--- config.mk ---
export PLATFORM = asap7
export DESIGN_NAME = mips_multicycle_ctrl
export DESIGN_NICKNAME = d
export VERILOG_FILES = /design/src/rtl/mips_multicycle_ctrl.sv
export SDC_FILE = /design/constraint.sdc
export NUM_CORES = 1
export LEC_CHECK = 0
export ABC_AREA = 1
export BUFFER_PORTS_ARGS = -buffer_cell BUFx4_ASAP7_75t_R
export CAP_MARGIN = 20
export CORE_MARGIN = 1.2
export CORE_UTILIZATION = 57
export CORNER = BC
export CTS_BUF_LIST = BUFx8_ASAP7_75t_R
export CTS_CLUSTER_SIZE = 30
export DETAILED_ROUTE_END_ITERATION = 6
export PLACE_DENSITY = 0.88
export REMOVE_ABC_BUFFERS = 1
export SETUP_SLACK_MARGIN = 15.0
export SYNTH_ARGS = -nofsm -noshare
export SYNTH_HDL_FRONTEND = slang
export SYNTH_SLANG_ARGS = --single-unit
export TNS_END_PERCENT = 1
--- constraint.sdc ---
# times in ps, capacitances in fF
create_clock -name clk -period 300 [get_ports clk]
set_input_delay 60 -clock clk [delete_from_list [all_inputs] [get_ports clk]]
set_output_delay 60 -clock clk [all_outputs]
set_load 2 [all_outputs]
--- src/rtl/mips_multicycle_ctrl.sv ---
// Multicycle MIPS control FSM with an internal ALU decoder and an optional memory-wait timeout.
// Define MIPS_MC_JLINK_EN to add the JAL and JR instructions.
module mips_multicycle_ctrl #(
    parameter int unsigned BUS_TIMEOUT = 0,
    parameter int unsigned TO_W        = 8
) (
    input  logic       clk,
    input  logic       reset,
    input  logic [5:0] op,
    input  logic [5:0] funct,
    input  logic       zero,
    input  logic       mem_ready,
    output logic       iord,
    output logic       irwrite,
    output logic       memwrite,
    output logic       pcen,
    output logic [1:0] pcsrc,
    output logic       alusrca,
    output logic [1:0] alusrcb,
    output logic [2:0] alucontrol,
    output logic       signext,
    output logic       shiftl16,
    output logic       regwrite,
    output logic       regdst,
    output logic       memtoreg,
    output logic       link,
    output logic       illegal,
    output logic       bus_err
);
    localparam logic [5:0] OP_RTYPE = 6'b000000;
    localparam logic [5:0] OP_J     = 6'b000010;
    localparam logic [5:0] OP_BEQ   = 6'b000100;
    localparam logic [5:0] OP_BNE   = 6'b000101;
    localparam logic [5:0] OP_ADDI  = 6'b001000;
    localparam logic [5:0] OP_ADDIU = 6'b001001;
    localparam logic [5:0] OP_ORI   = 6'b001101;
    localparam logic [5:0] OP_LUI   = 6'b001111;
    localparam logic [5:0] OP_LW    = 6'b100011;
    localparam logic [5:0] OP_SW    = 6'b101011;
`ifdef MIPS_MC_JLINK_EN
    localparam logic [5:0] OP_JAL   = 6'b000011;
    localparam logic [5:0] F_JR     = 6'b001000;
`endif

    localparam logic [2:0] ALU_ADD = 3'b010;
    localparam logic [2:0] ALU_SUB = 3'b110;
    localparam logic [2:0] ALU_AND = 3'b000;
    localparam logic [2:0] ALU_OR  = 3'b001;
    localparam logic [2:0] ALU_SLT = 3'b111;

    typedef enum logic [3:0] {
        S_FETCH  = 4'd0,  S_DECODE = 4'd1,  S_MEMADR = 4'd2,  S_MEMRD = 4'd3,
        S_MEMWB  = 4'd4,  S_MEMWR  = 4'd5,  S_EXEC   = 4'd6,  S_ALUWB = 4'd7,
        S_BRANCH = 4'd8,  S_IEXEC  = 4'd9,  S_IWB    = 4'd10, S_JUMP  = 4'd11,
        S_JAL    = 4'd12, S_JR     = 4'd13
    } state_t;

    state_t          state_q, state_d;
    logic [TO_W-1:0] cnt_q, cnt_d;
    logic [2:0]      alu_funct;
    logic            funct_ok;
    logic            mem_state;
    logic            timeout;

    always_ff @(posedge clk) begin
        if (reset) begin
            state_q <= S_FETCH;
            cnt_q   <= '0;
        end else begin
            state_q <= state_d;
            cnt_q   <= cnt_d;
        end
    end

    // R-type funct to ALU operation
    always_comb begin
        alu_funct = ALU_AND;
        funct_ok  = 1'b1;
        case (funct)
            6'b100000, 6'b100001: alu_funct = ALU_ADD;
            6'b100010, 6'b100011: alu_funct = ALU_SUB;
            6'b100100:            alu_funct = ALU_AND;
            6'b100101:            alu_funct = ALU_OR;
            6'b101010, 6'b101011: alu_funct = ALU_SLT;
            default:              funct_ok  = 1'b0;
        endcase
    end

    assign mem_state = (state_q == S_FETCH) || (state_q == S_MEMRD) || (state_q == S_MEMWR);
    assign timeout   = (BUS_TIMEOUT != 0) && mem_state && !mem_ready
                       && (cnt_q == TO_W'(BUS_TIMEOUT));

    // Counter restarts on every state change and after a timeout; saturates otherwise
    always_comb begin
        cnt_d = cnt_q;
        if (timeout || (state_d != state_q)) begin
            cnt_d = '0;
        end else if (mem_state && !mem_ready && (cnt_q != '1)) begin
            cnt_d = cnt_q + TO_W'(1);
        end
    end

    always_comb begin
        state_d    = state_q;
        iord       = 1'b0;
        irwrite    = 1'b0;
        memwrite   = 1'b0;
        pcen       = 1'b0;
        pcsrc      = 2'b00;
        alusrca    = 1'b0;
        alusrcb    = 2'b00;
        alucontrol = ALU_AND;
        signext    = 1'b0;
        shiftl16   = 1'b0;
        regwrite   = 1'b0;
        regdst     = 1'b0;
        memtoreg   = 1'b0;
        link       = 1'b0;
        illegal    = 1'b0;
        bus_err    = 1'b0;
        case (state_q)
            S_FETCH: begin
                alusrcb    = 2'b01;
                alucontrol = ALU_ADD;
                if (mem_ready) begin
                    irwrite = 1'b1;
                    pcen    = 1'b1;
                    state_d = S_DECODE;
                end else if (timeout) begin
                    bus_err = 1'b1;
                end
            end
            S_DECODE: begin
                alusrcb    = 2'b11;
                alucontrol = ALU_ADD;
                case (op)
                    OP_LW, OP_SW:                     state_d = S_MEMADR;
                    OP_BEQ, OP_BNE:                   state_d = S_BRANCH;
                    OP_ADDI, OP_ADDIU, OP_ORI, OP_LUI: state_d = S_IEXEC;
                    OP_J:                             state_d = S_JUMP;
                    OP_RTYPE: begin
                        state_d = S_EXEC;
`ifdef MIPS_MC_JLINK_EN
                        if (funct == F_JR) state_d = S_JR;
`endif
                    end
`ifdef MIPS_MC_JLINK_EN
                    OP_JAL:                           state_d = S_JAL;
`endif
                    default: begin
                        illegal = 1'b1;
                        state_d = S_FETCH;
                    end
                endcase
            end
            S_MEMADR: begin
                alusrca    = 1'b1;
                alusrcb    = 2'b10;
                signext    = 1'b1;
                alucontrol = ALU_ADD;
                if (op == OP_LW)      state_d = S_MEMRD;
                else if (op == OP_SW) state_d = S_MEMWR;
                else                  state_d = S_FETCH;
            end
            S_MEMRD: begin
                iord = 1'b1;
                if (mem_ready) begin
                    state_d = S_MEMWB;
                end else if (timeout) begin
                    bus_err = 1'b1;
                    state_d = S_FETCH;
                end
            end
            S_MEMWB: begin
                regwrite = 1'b1;
                memtoreg = 1'b1;
                state_d  = S_FETCH;
            end
            // A timed-out store drops its strobe in the abort cycle
            S_MEMWR: begin
                iord     = 1'b1;
                memwrite = !timeout;
                if (mem_ready) begin
                    state_d = S_FETCH;
                end else if (timeout) begin
                    bus_err = 1'b1;
                    state_d = S_FETCH;
                end
            end
            S_EXEC: begin
                alusrca = 1'b1;
                if (funct_ok) begin
                    alucontrol = alu_funct;
                    state_d    = S_ALUWB;
                end else begin
                    illegal = 1'b1;
                    state_d = S_FETCH;
                end
            end
            S_ALUWB: begin
                regwrite = 1'b1;
                regdst   = 1'b1;
                state_d  = S_FETCH;
            end
            S_BRANCH: begin
                alusrca    = 1'b1;
                alucontrol = ALU_SUB;
                pcsrc      = 2'b01;
                pcen       = (op == OP_BEQ) ? zero : !zero;
                state_d    = S_FETCH;
            end
            S_IEXEC: begin
                alusrca  = 1'b1;
                alusrcb  = 2'b10;
                shiftl16 = (op == OP_LUI);
                if (op == OP_ORI) begin
                    alucontrol = ALU_OR;
                end else begin
                    alucontrol = ALU_ADD;
                    signext    = 1'b1;
                end
                state_d = S_IWB;
            end
            S_IWB: begin
                regwrite = 1'b1;
                state_d  = S_FETCH;
            end
            S_JUMP: begin
                pcsrc   = 2'b10;
                pcen    = 1'b1;
                state_d = S_FETCH;
            end
`ifdef MIPS_MC_JLINK_EN
            S_JAL: begin
                pcsrc    = 2'b10;
                pcen     = 1'b1;
                regwrite = 1'b1;
                link     = 1'b1;
                state_d  = S_FETCH;
            end
            S_JR: begin
                pcsrc   = 2'b11;
                pcen    = 1'b1;
                state_d = S_FETCH;
            end
`endif
            default: state_d = S_FETCH;
        endcase
        // Reset masks every strobe and select in the cycles it is held
        if (reset) begin
            iord       = 1'b0;
            irwrite    = 1'b0;
            memwrite   = 1'b0;
            pcen       = 1'b0;
            pcsrc      = 2'b00;
            alusrca    = 1'b0;
            alusrcb    = 2'b00;
            alucontrol = 3'b000;
            signext    = 1'b0;
            shiftl16   = 1'b0;
            regwrite   = 1'b0;
            regdst     = 1'b0;
            memtoreg   = 1'b0;
            link       = 1'b0;
            illegal    = 1'b0;
            bus_err    = 1'b0;
        end
    end

endmodule

; Yosys cells after proc, flatten, opt, wreduce, memory -nomap -nowiden
; Cells that the tools add are included.
[totals]
ff_bits = 4
[op_classes]
n_mux = 45
n_eq_ne = 31
reduce_logical = 17
[op_table]
columns = cell, n
row1 = 6-bit == test (second input constant), 10
row2 = 4-bit one-hot mux with 7 select lines, 1
row3 = 1-bit 2-to-1 mux, 25
row4 = 6-bit by 4-bit == test with 1-bit output (second input constant), 4
row5 = 3-bit one-hot mux with 4 select lines, 2
row6 = 4-bit one-hot mux with 5 select lines, 1
row7 = 4-bit by 3-bit == test with 1-bit output (second input constant), 4
row8 = 4-bit == test (second input constant), 4
row9 = 3-bit 2-to-1 mux, 5
row10 = 2-bit OR reduction, 7
row11 = 6-bit by 3-bit == test with 1-bit output (second input constant), 2
row12 = 4-bit 2-to-1 mux, 3
row13 = 10-bit OR reduction, 1
row14 = 4-bit by 2-bit == test with 1-bit output (second input constant), 2
row15 = 4-bit OR reduction, 2
row16 = 8-bit OR reduction, 1
row17 = 6-bit by 2-bit == test with 1-bit output (second input constant), 1
row18 = 6-bit zero test, 1
row19 = 2-bit 2-to-1 mux, 3
row20 = 2-bit inequality test (second input constant), 3
row21 = 2-bit one-hot mux with 3 select lines, 1
row22 = 3-bit OR reduction, 2
row23 = 4-bit by 1-bit == test with 1-bit output (second input constant), 1
row24 = 4-bit zero test, 1
row25 = 5 further kinds, 6

; Longest topological paths before layout
; Gate-level depths: netlist of the first run.
[depth]
depth_word = 6
ltp_mapped = 8

; Least setup slack after synthesis of the first run
; OpenSTA, ideal clock, no wires.
[synth_path]
path_kind = input -> output
start = in op[3]
end = out illegal
stages = 6
t_arrival_ps = 153.0
path_slack_ps = 87.0
required_time_ps = 240.0
n_path_buf = 1
cell_sequence = BUFx3 > NOR2x1 > NAND2x1 > NOR2x1 > OR4x1 > OAI21x1
[synth_via]
elab_chain_cells = 5
[synth_rtl]
columns = element, line
row1 = start: declaration, 9  ; input logic [5:0] op,
row2 = 6-bit == test (tied with other cells), 136  ; case (op)
row3 = 10-bit OR reduction (no source line) (*), --
row4 = 1-bit 2-to-1 mux (*), 136
row5 = 1-bit one-hot mux with 2 select lines (*), 121  ; case (state_q)
row6 = 1-bit 2-to-1 mux (*), 250  ; if (reset) begin
row7 = end: declaration, 27  ; output logic illegal,
; Mark *: on every way between the ends. The rest lies on a longest branch, timed or not.

; Final worst setup path of the first run
[layout_path]
start = reg state_q[1]
end = out alusrcb[1]
[layout_via]
elab_chain_cells = 4
[layout_rtl]
columns = element, line
row1 = start: declaration, 58  ; state_t state_q, state_d;
row2 = start signal: assignment, 70  ; state_q <= state_d;
row3 = 4-bit == test / 4-bit by 2-bit == test with 1-bit output (equally long branches), 121
row4 = 2-bit OR reduction (no source line), --
row5 = 2-bit one-hot mux with 3 select lines (*), 121
row6 = 2-bit 2-to-1 mux (*), 250
row7 = end: declaration, 19  ; output logic [1:0] alusrcb,
; Marks and branches as above.

==> flow_metrics.env, run 1 <==
export IMPL_num_io_pins=36
export IMPL_wirelength_um=318
export IMPL_seq_power_share=0.163
export IMPL_synth_warnings=1
export IMPL_largest_reg_flops=4
export IMPL_grt_pass1_wl_um=535
export IMPL_crit_buf_inv=2
export IMPL_wl_per_cell_um=1.54
export IMPL_p_comb_frac=0.612
export IMPL_status="complete, no violations"
export IMPL_place_hpwl_um=276
export IMPL_overflow=0
export IMPL_fmax_ghz=3.66
export IMPL_cts_hold_buf=0
export IMPL_synth_top_area_share=0.126
export IMPL_clk_path_buf_depth=2
export IMPL_critPathRequiredTime_ps=240
export IMPL_slew_violations=0
export IMPL_vias_per_cell=6.06
export IMPL_cts_buffers=3
export IMPL_regMostFlops="state_q"
export IMPL_drtPass1Iterations=4
export IMPL_avgSynthCellArea_um2=0.100
export IMPL_dieArea_um2=53.9
export IMPL_synth_top_cells_by_area="NOR2x1 13%, NAND2x1 11%, DFFHQNx1 8.4%, AOI21x1 7.5%, OAI21x1 7.5%"
export IMPL_syn_inst=139
export IMPL_pwr_share_clk=0.225
export IMPL_path_class="reg -> out"
export IMPL_dp_cells=203
export IMPL_drtAntennaViolNets=0
export IMPL_leakage_nw=12.2
export IMPL_relSlewSlack=0.779
export IMPL_postCtsSetupRepairBufs=0
export IMPL_crit_chain="NOR2x1, NAND2x1, INVx2, AO21x1, AND2x2, BUFx4"
export IMPL_grt_setup_unrepaired="false"
export IMPL_drive_above_1_share=0.395
export IMPL_grt_pass1_vias=1259
export IMPL_start_util=0.624
export IMPL_synthesis_area_um2=13.9
export IMPL_endpoint_kind="primary output"
export IMPL_worst_slew_pin_slew_ps=70.6
export IMPL_start_kind="flop"
export IMPL_n_antenna_cell=0
export IMPL_max_stage_delay_ps=64
export IMPL_ys_seq_area_frac=0.0839
export IMPL_synth_ff_type="DFFHQNx1"
export IMPL_gp_congestion=0.474
export IMPL_clk_latency_ps=31
export IMPL_clock_skew_ps=0.558
export IMPL_crit_family="simple AND/OR/NAND/NOR gates"
export IMPL_switching_power_mw=0.107
export IMPL_fin_cells=206
export IMPL_worstPathArrival_ps=213
export IMPL_drt_initial_drc_count=12
export IMPL_worstHoldPathType="in -> reg"
export IMPL_area_growth_pct=32.8
export IMPL_switching_share=0.439
export IMPL_async_flop_share=0
export IMPL_cts_tree="built"
export IMPL_io_buffers=33
export IMPL_fin_crit_sh=0.911
export IMPL_period_needed_ps=273
export IMPL_max_cap_viol_count=0
export IMPL_nets=190
export IMPL_hold_violations=0
export IMPL_die_height_um=7.34
export IMPL_coreArea_um2=22.3
export IMPL_reg_top3="state_q: 4 flops"
export IMPL_finalSetupViolations=0
export IMPL_synthTopCellsByCount="20 x NOR2x1, 18 x INVx1, 17 x NAND2x1"
export IMPL_synth_cell_type_count=30
export IMPL_ir_drop_v=0.00487
export IMPL_placementRows=17
export IMPL_dr_total_vias=1249
export IMPL_p_per_area_nw_per_um2=13200
export IMPL_setup_tns_ps=0
export IMPL_cts_resized=0
export IMPL_crit_fanout=7
export IMPL_cts_sinks=4
export IMPL_die_w_um=7.34
export IMPL_htree_num_levels=1
export IMPL_route_detailed_drc=0
export IMPL_synth_most_common_cell="NOR2x1"
export IMPL_track_usage=0.0775
export IMPL_cts_clk_slew_worst_paths_ps=6
export IMPL_yosysTopAreaCell="NOR2x1"
export IMPL_slowest_stage="DFFHQNx1"
export IMPL_intPower_mw=0.137
export IMPL_grt_max_degree=17
export IMPL_ys_ff_latch=4
export IMPL_root_buffer="BUFx8"
[power by group through the flow]
stage          sequential, mW  combinational (mW)  clock [mW]
2_1_floorplan          0.0393               0.112           0
3_3_place_gp           0.0399               0.147           0
3_5_place_dp           0.0401               0.148           0
4_1_cts                0.0397               0.149      0.0546
5_1_grt                0.0401               0.155      0.0564
6_report               0.0397               0.149      0.0549
[path summary, 6_finish.rpt]
kind	slack, ps	cells after the start	endpoint	startpoint
worst max-delay path	27	6	alusrcb[1]	state_q[1]$_SDFFE_PP0P_
worst max register to register	127	6	state_q[2]$_SDFFE_PP0P_	state_q[1]$_SDFFE_PP0P_
worst min register to register	68	3	state_q[0]$_SDFFE_PP0P_	state_q[0]$_SDFFE_PP0P_
worst min-delay path	62	4	state_q[0]$_SDFFE_PP0P_	mem_ready
[kinds of logic after synthesis]
| logic type | share of synthesized area |
|---|---|
| flops | 0.0839 |
| other cells | 0.00314 |
| compound gates | 0.240 |
| buf+inv | 0.122 |
| simple gates | 0.551 |
[placed cells by master (no fill, tap or decap), drive strengths merged]
cell type / synthesis / layout
AO22: 1 / 1
AND3: 7 / 7
NOR2: 24 / 24
OR2: 2 / 2
DFFHQN: 4 / 4
NOR3: 3 / 3
AOI22: 1 / 1
OA21: 4 / 4
TIELO: 1 / 2
AOI21: 9 / 9
NAND3: 3 / 3
OR3: 1 / 1
INV: 25 / 25
BUF: 5 / 37
AND4: 1 / 1
OR4: 3 / 3
NAND2: 21 / 21
AND2: 9 / 9
OAI21: 9 / 9
AO32: 1 / 1
AO21: 5 / 5
[worst min-delay path, stage by stage]
cell and delay [ps]:
BUFx4 15, INVx1 6, OAI21x1 11, AOI21x1 9
[area by class of cell]
cell class | instances | area (µm²)
clock buffers | 3 | 0.525
multi-input cells | 104 | 11.0
tie cells | 2 | 0.0875
well taps | 34 | 0.991
flip-flops and latches | 4 | 1.17
inverters | 25 | 1.24
fillers | 116 | 3.83
repair buffers | 34 | 3.46
[metrics by stage]
stage	worst slack [ps]	utilization	cell area [µm²]	total power, mW	hold WS, ps
global placement	55.2	0.805	17.9	0.186	66.8
floorplan	68.6	-	13.5	0.152	63.9
detailed placement	54.7	0.805	17.9	0.188	67.6
finish	26.7	0.828	18.5	0.243	61.9
CTS	28.1	0.828	18.5	0.243	61.4
global route	22.0	0.828	18.5	0.252	63.2
[layer usage]
layer  vias to the layer above  wire length (µm)  track usage
M1                         506                 -            -
M2                         648               109        0.150
M3                          74               160        0.166
M4                          21                29       0.0241
M5                           0                18       0.0339
M6                           0                 0            0
M7                           -                 0            0
(Power assumes the default switching activity.)
==> run 2, diff against run 1 <==
--- a/config.mk
+++ b/config.mk
@@ -9,12 +9,11 @@
 export BUFFER_PORTS_ARGS = -buffer_cell BUFx4_ASAP7_75t_R
 export CAP_MARGIN = 20
 export CORE_MARGIN = 1.2
-export CORE_UTILIZATION = 57
+export CORE_UTILIZATION = 35
 export CORNER = BC
 export CTS_BUF_LIST = BUFx8_ASAP7_75t_R
 export CTS_CLUSTER_SIZE = 30
 export DETAILED_ROUTE_END_ITERATION = 6
-export PLACE_DENSITY = 0.88
 export REMOVE_ABC_BUFFERS = 1
 export SETUP_SLACK_MARGIN = 15.0
 export SYNTH_ARGS = -nofsm -noshare
==> run 2 against run 1 <==
Clock-buffer cell count is the same. Utilization fell by 32 points. First-iteration DRC count down 100%. Clock skew hardly changed. Combinational power hardly changed. Total power is 0.14% lower. Critical endpoint unchanged. Highest routed layer unchanged.
==> flow_metrics.env, run 2 (synthesis results as in run 1) <==
export IMPL_slowest_stage="DFFHQNx1"
export IMPL_switching_share=0.438
export IMPL_wl_m2_um=118
export IMPL_hold_violations=0
export IMPL_coreArea_um2=36.9
export IMPL_grt_pass1_vias=1169
export IMPL_critPathRequiredTime_ps=240
export IMPL_intPower_mw=0.137
export IMPL_postCtsSetupRepairBufs=0
export IMPL_route_detailed_drc=0
export IMPL_crit_chain="NOR2x1, NAND2x1, INVx2, AO21x1, AND2x2, BUFx4"
export IMPL_nFillCells=232
export IMPL_hold_slack_ps=61.8
export IMPL_leakage_nw=12.2
export IMPL_period_needed_ps=272
export IMPL_worst_slew_pin_slew_ps=69.7
export IMPL_dp_cells=213
export IMPL_crit_fanout=7
export IMPL_setup_tns_ps=0
export IMPL_dieArea_um2=75.8
export IMPL_drive_above_1_share=0.395
export IMPL_ir_drop_v=0.00293
export IMPL_grt_setup_unrepaired="false"
export IMPL_mostFrequentLayoutCells="33 x BUFx4, 20 x NOR2x1, 18 x INVx1, 17 x NAND2x1"
export IMPL_fin_crit_sh=0.905
export IMPL_largest_reg_flops=4
export IMPL_hold_depth=4
export IMPL_die_height_um=8.70
export IMPL_slew_violations=0
export IMPL_nets=190
export IMPL_cts_hold_buf=0
export IMPL_fmax_ghz=3.68
export IMPL_drt_initial_drc_count=0
export IMPL_regMostFlops="state_q"
export IMPL_placementRows=22
export IMPL_finalSetupViolations=0
export IMPL_grt_pass1_wl_um=519
export IMPL_crit_family="simple AND/OR/NAND/NOR gates"
export IMPL_p_per_area_nw_per_um2=13000
export IMPL_wirelength_um=316
export IMPL_reg2reg_from="state_q[1]$_SDFFE_PP0P_"
export IMPL_pwr_share_clk=0.226
export IMPL_start_util=0.377
export IMPL_clk_latency_ps=31
export IMPL_seq_power_share=0.163
export IMPL_p_comb_frac=0.611
export IMPL_max_stage_delay_ps=64
export IMPL_track_usage=0.0516
export IMPL_htree_num_levels=1
export IMPL_overflow=0
export IMPL_switching_power_mw=0.107
export IMPL_reg_top3="state_q: 4 flops"
export IMPL_area_growth_pct=34.9
export IMPL_regToRegSetupSlack_ps=127
export IMPL_vias_per_cell=5.70
export IMPL_drtAntennaViolNets=0
export IMPL_worstPathArrival_ps=212
export IMPL_max_cap_viol_count=0
export IMPL_cts_buffers=3
export IMPL_start_kind="flop"
export IMPL_die_w_um=8.70
export IMPL_worstHoldPathType="in -> reg"
export IMPL_wl_m3_um=159
export IMPL_io_buffers=33
export IMPL_relSlewSlack=0.782
export IMPL_crit_buf_inv=2
export IMPL_wl_per_cell_um=1.46
export IMPL_n_antenna_cell=0
export IMPL_m4_length_um=23
export IMPL_cts_resized=0
export IMPL_drtPass1Iterations=1
export IMPL_min_from="mem_ready"
export IMPL_rr_worst_depth=6
export IMPL_clock_skew_ps=0.568
export IMPL_clk_path_buf_depth=2
export IMPL_endpoint_kind="primary output"
export IMPL_highest_layer="M5"
export IMPL_place_hpwl_um=288
export IMPL_path_class="reg -> out"
export IMPL_gp_congestion=0.478
export IMPL_fin_cells=216
export IMPL_r2r_end="state_q[2]$_SDFFE_PP0P_"
export IMPL_dr_total_vias=1232
export IMPL_status="complete, no violations"
export IMPL_grt_max_degree=10
export IMPL_cts_sinks=4
export IMPL_cts_tree="built"
export IMPL_num_io_pins=36
export IMPL_hold_end="state_q[0]$_SDFFE_PP0P_"
export IMPL_root_buffer="BUFx8"
export IMPL_cts_clk_slew_worst_paths_ps=7
export IMPL_final_common_cell="BUFx4"
[run 2: final cells by class]
class / count / area, µm² / area share
tie: 2 / 0.0875 / 0.00466
timing repair buffer: 34 / 3.46 / 0.184
inverter: 25 / 1.24 / 0.0660
sequential: 4 / 1.17 / 0.0622
multi-input combinational: 104 / 11.0 / 0.587
tap: 44 / 1.28 / 0.0684
clock buffer: 3 / 0.525 / 0.0280
[run 2: routing by layer]
metal | GRT usage | up-vias
M1 | - | 506
M6 | 0 | 0
M7 | 0 | -
M5 | 0.0184 | 0
M3 | 0.112 | 61
M2 | 0.103 | 643
M4 | 0.0150 | 22
[run 2: how the worst max path moves through the flow]
stage | startpoint | end | slack (ps) | cells past startpoint
floorplan | reset | alucontrol[0] | 69 | 5
global placement | reset | illegal | 48 | 7
CTS | state_q[1]$_SDFFE_PP0P_ | alusrcb[1] | 29 | 6
global route | state_q[1]$_SDFFE_PP0P_ | alusrcb[1] | 22 | 6
detailed placement | reset | illegal | 47 | 7
finish | state_q[1]$_SDFFE_PP0P_ | alusrcb[1] | 28 | 6
[run 2: worst min-delay path: cells and delay by family]
family | cells | cell delay [ps]
buffers and inverters | 2 | 21
AOI/OAI and AO/OA | 2 | 20
[run 2: through the flow]
| step | power, mW | cell area, µm² | worst slack (ps) | util |
|---|---|---|---|---|
| 2_1_floorplan | 0.152 | 13.5 | 68.6 | - |
| 3_3_place_gp | 0.189 | 18.2 | 48.2 | 0.494 |
| 3_5_place_dp | 0.189 | 18.2 | 47.2 | 0.494 |
| 4_1_cts | 0.244 | 18.8 | 29.2 | 0.509 |
| 5_1_grt | 0.252 | 18.8 | 22.3 | 0.509 |
| 6_report | 0.243 | 18.8 | 28.4 | 0.509 |
[run 2: power groups by stage]
stage,combinational [mW],clock (mW),sequential [mW]
after floorplan,0.112,0,0.0393
after global placement,0.149,0,0.0400
after detailed placement,0.149,0,0.0401
after CTS,0.149,0.0551,0.0397
after global routing,0.155,0.0566,0.0402
final,0.149,0.0548,0.0397
==> run 3, diff against run 2 <==
--- a/config.mk
+++ b/config.mk
@@ -15,7 +15,7 @@
 export CTS_CLUSTER_SIZE = 30
 export DETAILED_ROUTE_END_ITERATION = 6
 export REMOVE_ABC_BUFFERS = 1
-export SETUP_SLACK_MARGIN = 15.0
+export SETUP_SLACK_MARGIN = 40.0
 export SYNTH_ARGS = -nofsm -noshare
 export SYNTH_HDL_FRONTEND = slang
 export SYNTH_SLANG_ARGS = --single-unit
==> run 3 against run 2 <==
Via count shrank 3.2%. Combinational power grew 9%. Wire length shrank 0.32%. First-iteration DRC count grew 7. Die area is the same. Sequential power shrank 4%. Register-to-register slack gained 4 ps.
==> flow_metrics.env, run 3 (synthesis results as in run 1) <==
export IMPL_fin_crit_sh=0.863
export IMPL_grt_pass1_wl_um=520
export IMPL_grt_max_degree=10
export IMPL_placedInstanceArea_um2=18.2
export IMPL_hold_violations=0
export IMPL_cts_sinks=4
export IMPL_placementRows=22
export IMPL_io_buffers=33
export IMPL_largest_reg_flops=4
export IMPL_n_antenna_cell=0
export IMPL_cts_tree="built"
export IMPL_drtPass1Iterations=2
export IMPL_wirelength_um=315
export IMPL_worstPathArrival_ps=199
export IMPL_grt_setup_unrepaired="true"
export IMPL_setup_tns_ps=0
export IMPL_worst_slew_pin_slew_ps=49.4
export IMPL_clock_skew_ps=0.538
export IMPL_wl_per_cell_um=1.43
export IMPL_vias_per_cell=5.42
export IMPL_track_usage=0.0517
export IMPL_start_kind="flop"
export IMPL_root_buffer="BUFx8"
export IMPL_gp_congestion=0.478
export IMPL_fmax_ghz=3.86
export IMPL_htree_num_levels=1
export IMPL_cts_hold_buf=0
export IMPL_grt_pass1_vias=1172
export IMPL_cts_clk_slew_worst_paths_ps=6
export IMPL_num_io_pins=36
export IMPL_fin_cells=220
export IMPL_worstHoldPathType="reg -> reg"
export IMPL_critPathRequiredTime_ps=240
export IMPL_nets=194
export IMPL_path_class="reg -> out"
export IMPL_dieArea_um2=75.8
export IMPL_endpoint_kind="primary output"
export IMPL_critPathMostFrequentCell="INVx2"
export IMPL_clk_latency_ps=31
export IMPL_dp_cells=213
export IMPL_final_common_cell="BUFx4"
export IMPL_coreArea_um2=36.9
export IMPL_place_hpwl_um=288
export IMPL_crit_fanout=5
export IMPL_status="complete, no violations"
export IMPL_route_detailed_drc=0
export IMPL_slowest_stage="DFFHQNx2"
export IMPL_die_w_um=8.70
export IMPL_start_util=0.377
export IMPL_die_height_um=8.70
export IMPL_ir_drop_v=0.00308
export IMPL_dr_total_vias=1192
export IMPL_slew_violations=0
export IMPL_cts_buffers=3
export IMPL_crit_chain="NAND2x2, INVx2, NAND2x1, INVx2, AO21x1, AND2x2, BUFx4"
export IMPL_period_needed_ps=259
export IMPL_regMostFlops="state_q"
export IMPL_drtAntennaViolNets=0
export IMPL_crit_buf_inv=3
export IMPL_overflow=0
export IMPL_drive_above_1_share=0.438
export IMPL_max_stage_delay_ps=52
export IMPL_leakage_nw=12.9
export IMPL_hold_slack_ps=60.1
export IMPL_reg_top3="state_q: 4 flops"
export IMPL_area_growth_pct=38.4
export IMPL_finalSetupViolations=0
export IMPL_crit_family="simple AND/OR/NAND/NOR gates"
export IMPL_p_per_area_nw_per_um2=13300
export IMPL_mostFrequentLayoutCells="33 x BUFx4, 20 x NOR2x1, 17 x INVx1, 17 x NAND2x1"
export IMPL_drt_initial_drc_count=7
export IMPL_clk_path_buf_depth=2
export IMPL_postLayoutCellArea_um2=19.2
export IMPL_max_cap_viol_count=0
export IMPL_relSlewSlack=0.845
## run 3: cell count changes in the layout (fill, tap and decap cells not counted), sizes merged
| cell | delta |
|---|---|
| BUF | +4 |
## run 3: layout make-up
type,instances,area [µm²]
Multi-Input combinational cell,104,11.0
Sequential cell,4,1.22
Timing Repair Buffer,38,3.86
Clock buffer,3,0.525
Inverter,25,1.25
Tap cell,44,1.28
Tie cell,2,0.0875
Fill cell,227,17.6
## run 3: metal layers
layer,global-route usage,routed length (µm),vias to the layer above
M2,0.103,118,601
M5,0.0184,13,0
M6,0,0,0
M7,0,0,-
M4,0.0150,21,20
M1,-,-,514
M3,0.112,162,57
## run 3: what timing repair did
action                                  4_1_cts  5_1_grt
resized for setup                             3        2
cloned                                        0        0
pin swaps                                     0        0
endpoints found under the setup margin        5        5
setup buffers                                 2        2
hold endpoints to repair                      0        0
## run 3: metrics by stage
stage                     utilization  setup WS [ps]  power, mW
after global routing            0.522           37.4      0.265
after detailed placement        0.494           47.2      0.189
final                           0.522           41.1      0.256
after global placement          0.494           48.2      0.189
after CTS                       0.516           39.9      0.253
after floorplan                     -           68.6      0.152
## run 3: tightest hold or removal path, cell delays in order, from the launching register on
cell	delay, ps
DFFHQNx2	44
INVx2	9
OAI21x1	10
AOI21x1	6
## run 3: power breakdown
part | switching [mW] | total [mW] | internal (mW)
clock network | 0.00986 | 0.0548 | 0.0449
registers | 0.00866 | 0.0382 | 0.0296
logic | 0.0906 | 0.163 | 0.0721
total | 0.109 | 0.256 | 0.147
## run 3: worst paths after layout
kind | start | endpoint | slack, ps | cells past startpoint
setup / recovery | state_q[2]$_SDFFE_PP0P_ | alusrcb[1] | 41 | 7
hold reg to reg | state_q[0]$_SDFFE_PP0P_ | state_q[0]$_SDFFE_PP0P_ | 60 | 3
hold / removal | state_q[0]$_SDFFE_PP0P_ | state_q[0]$_SDFFE_PP0P_ | 60 | 3
setup reg to reg | state_q[1]$_SDFFE_PP0P_ | state_q[2]$_SDFFE_PP0P_ | 131 | 7
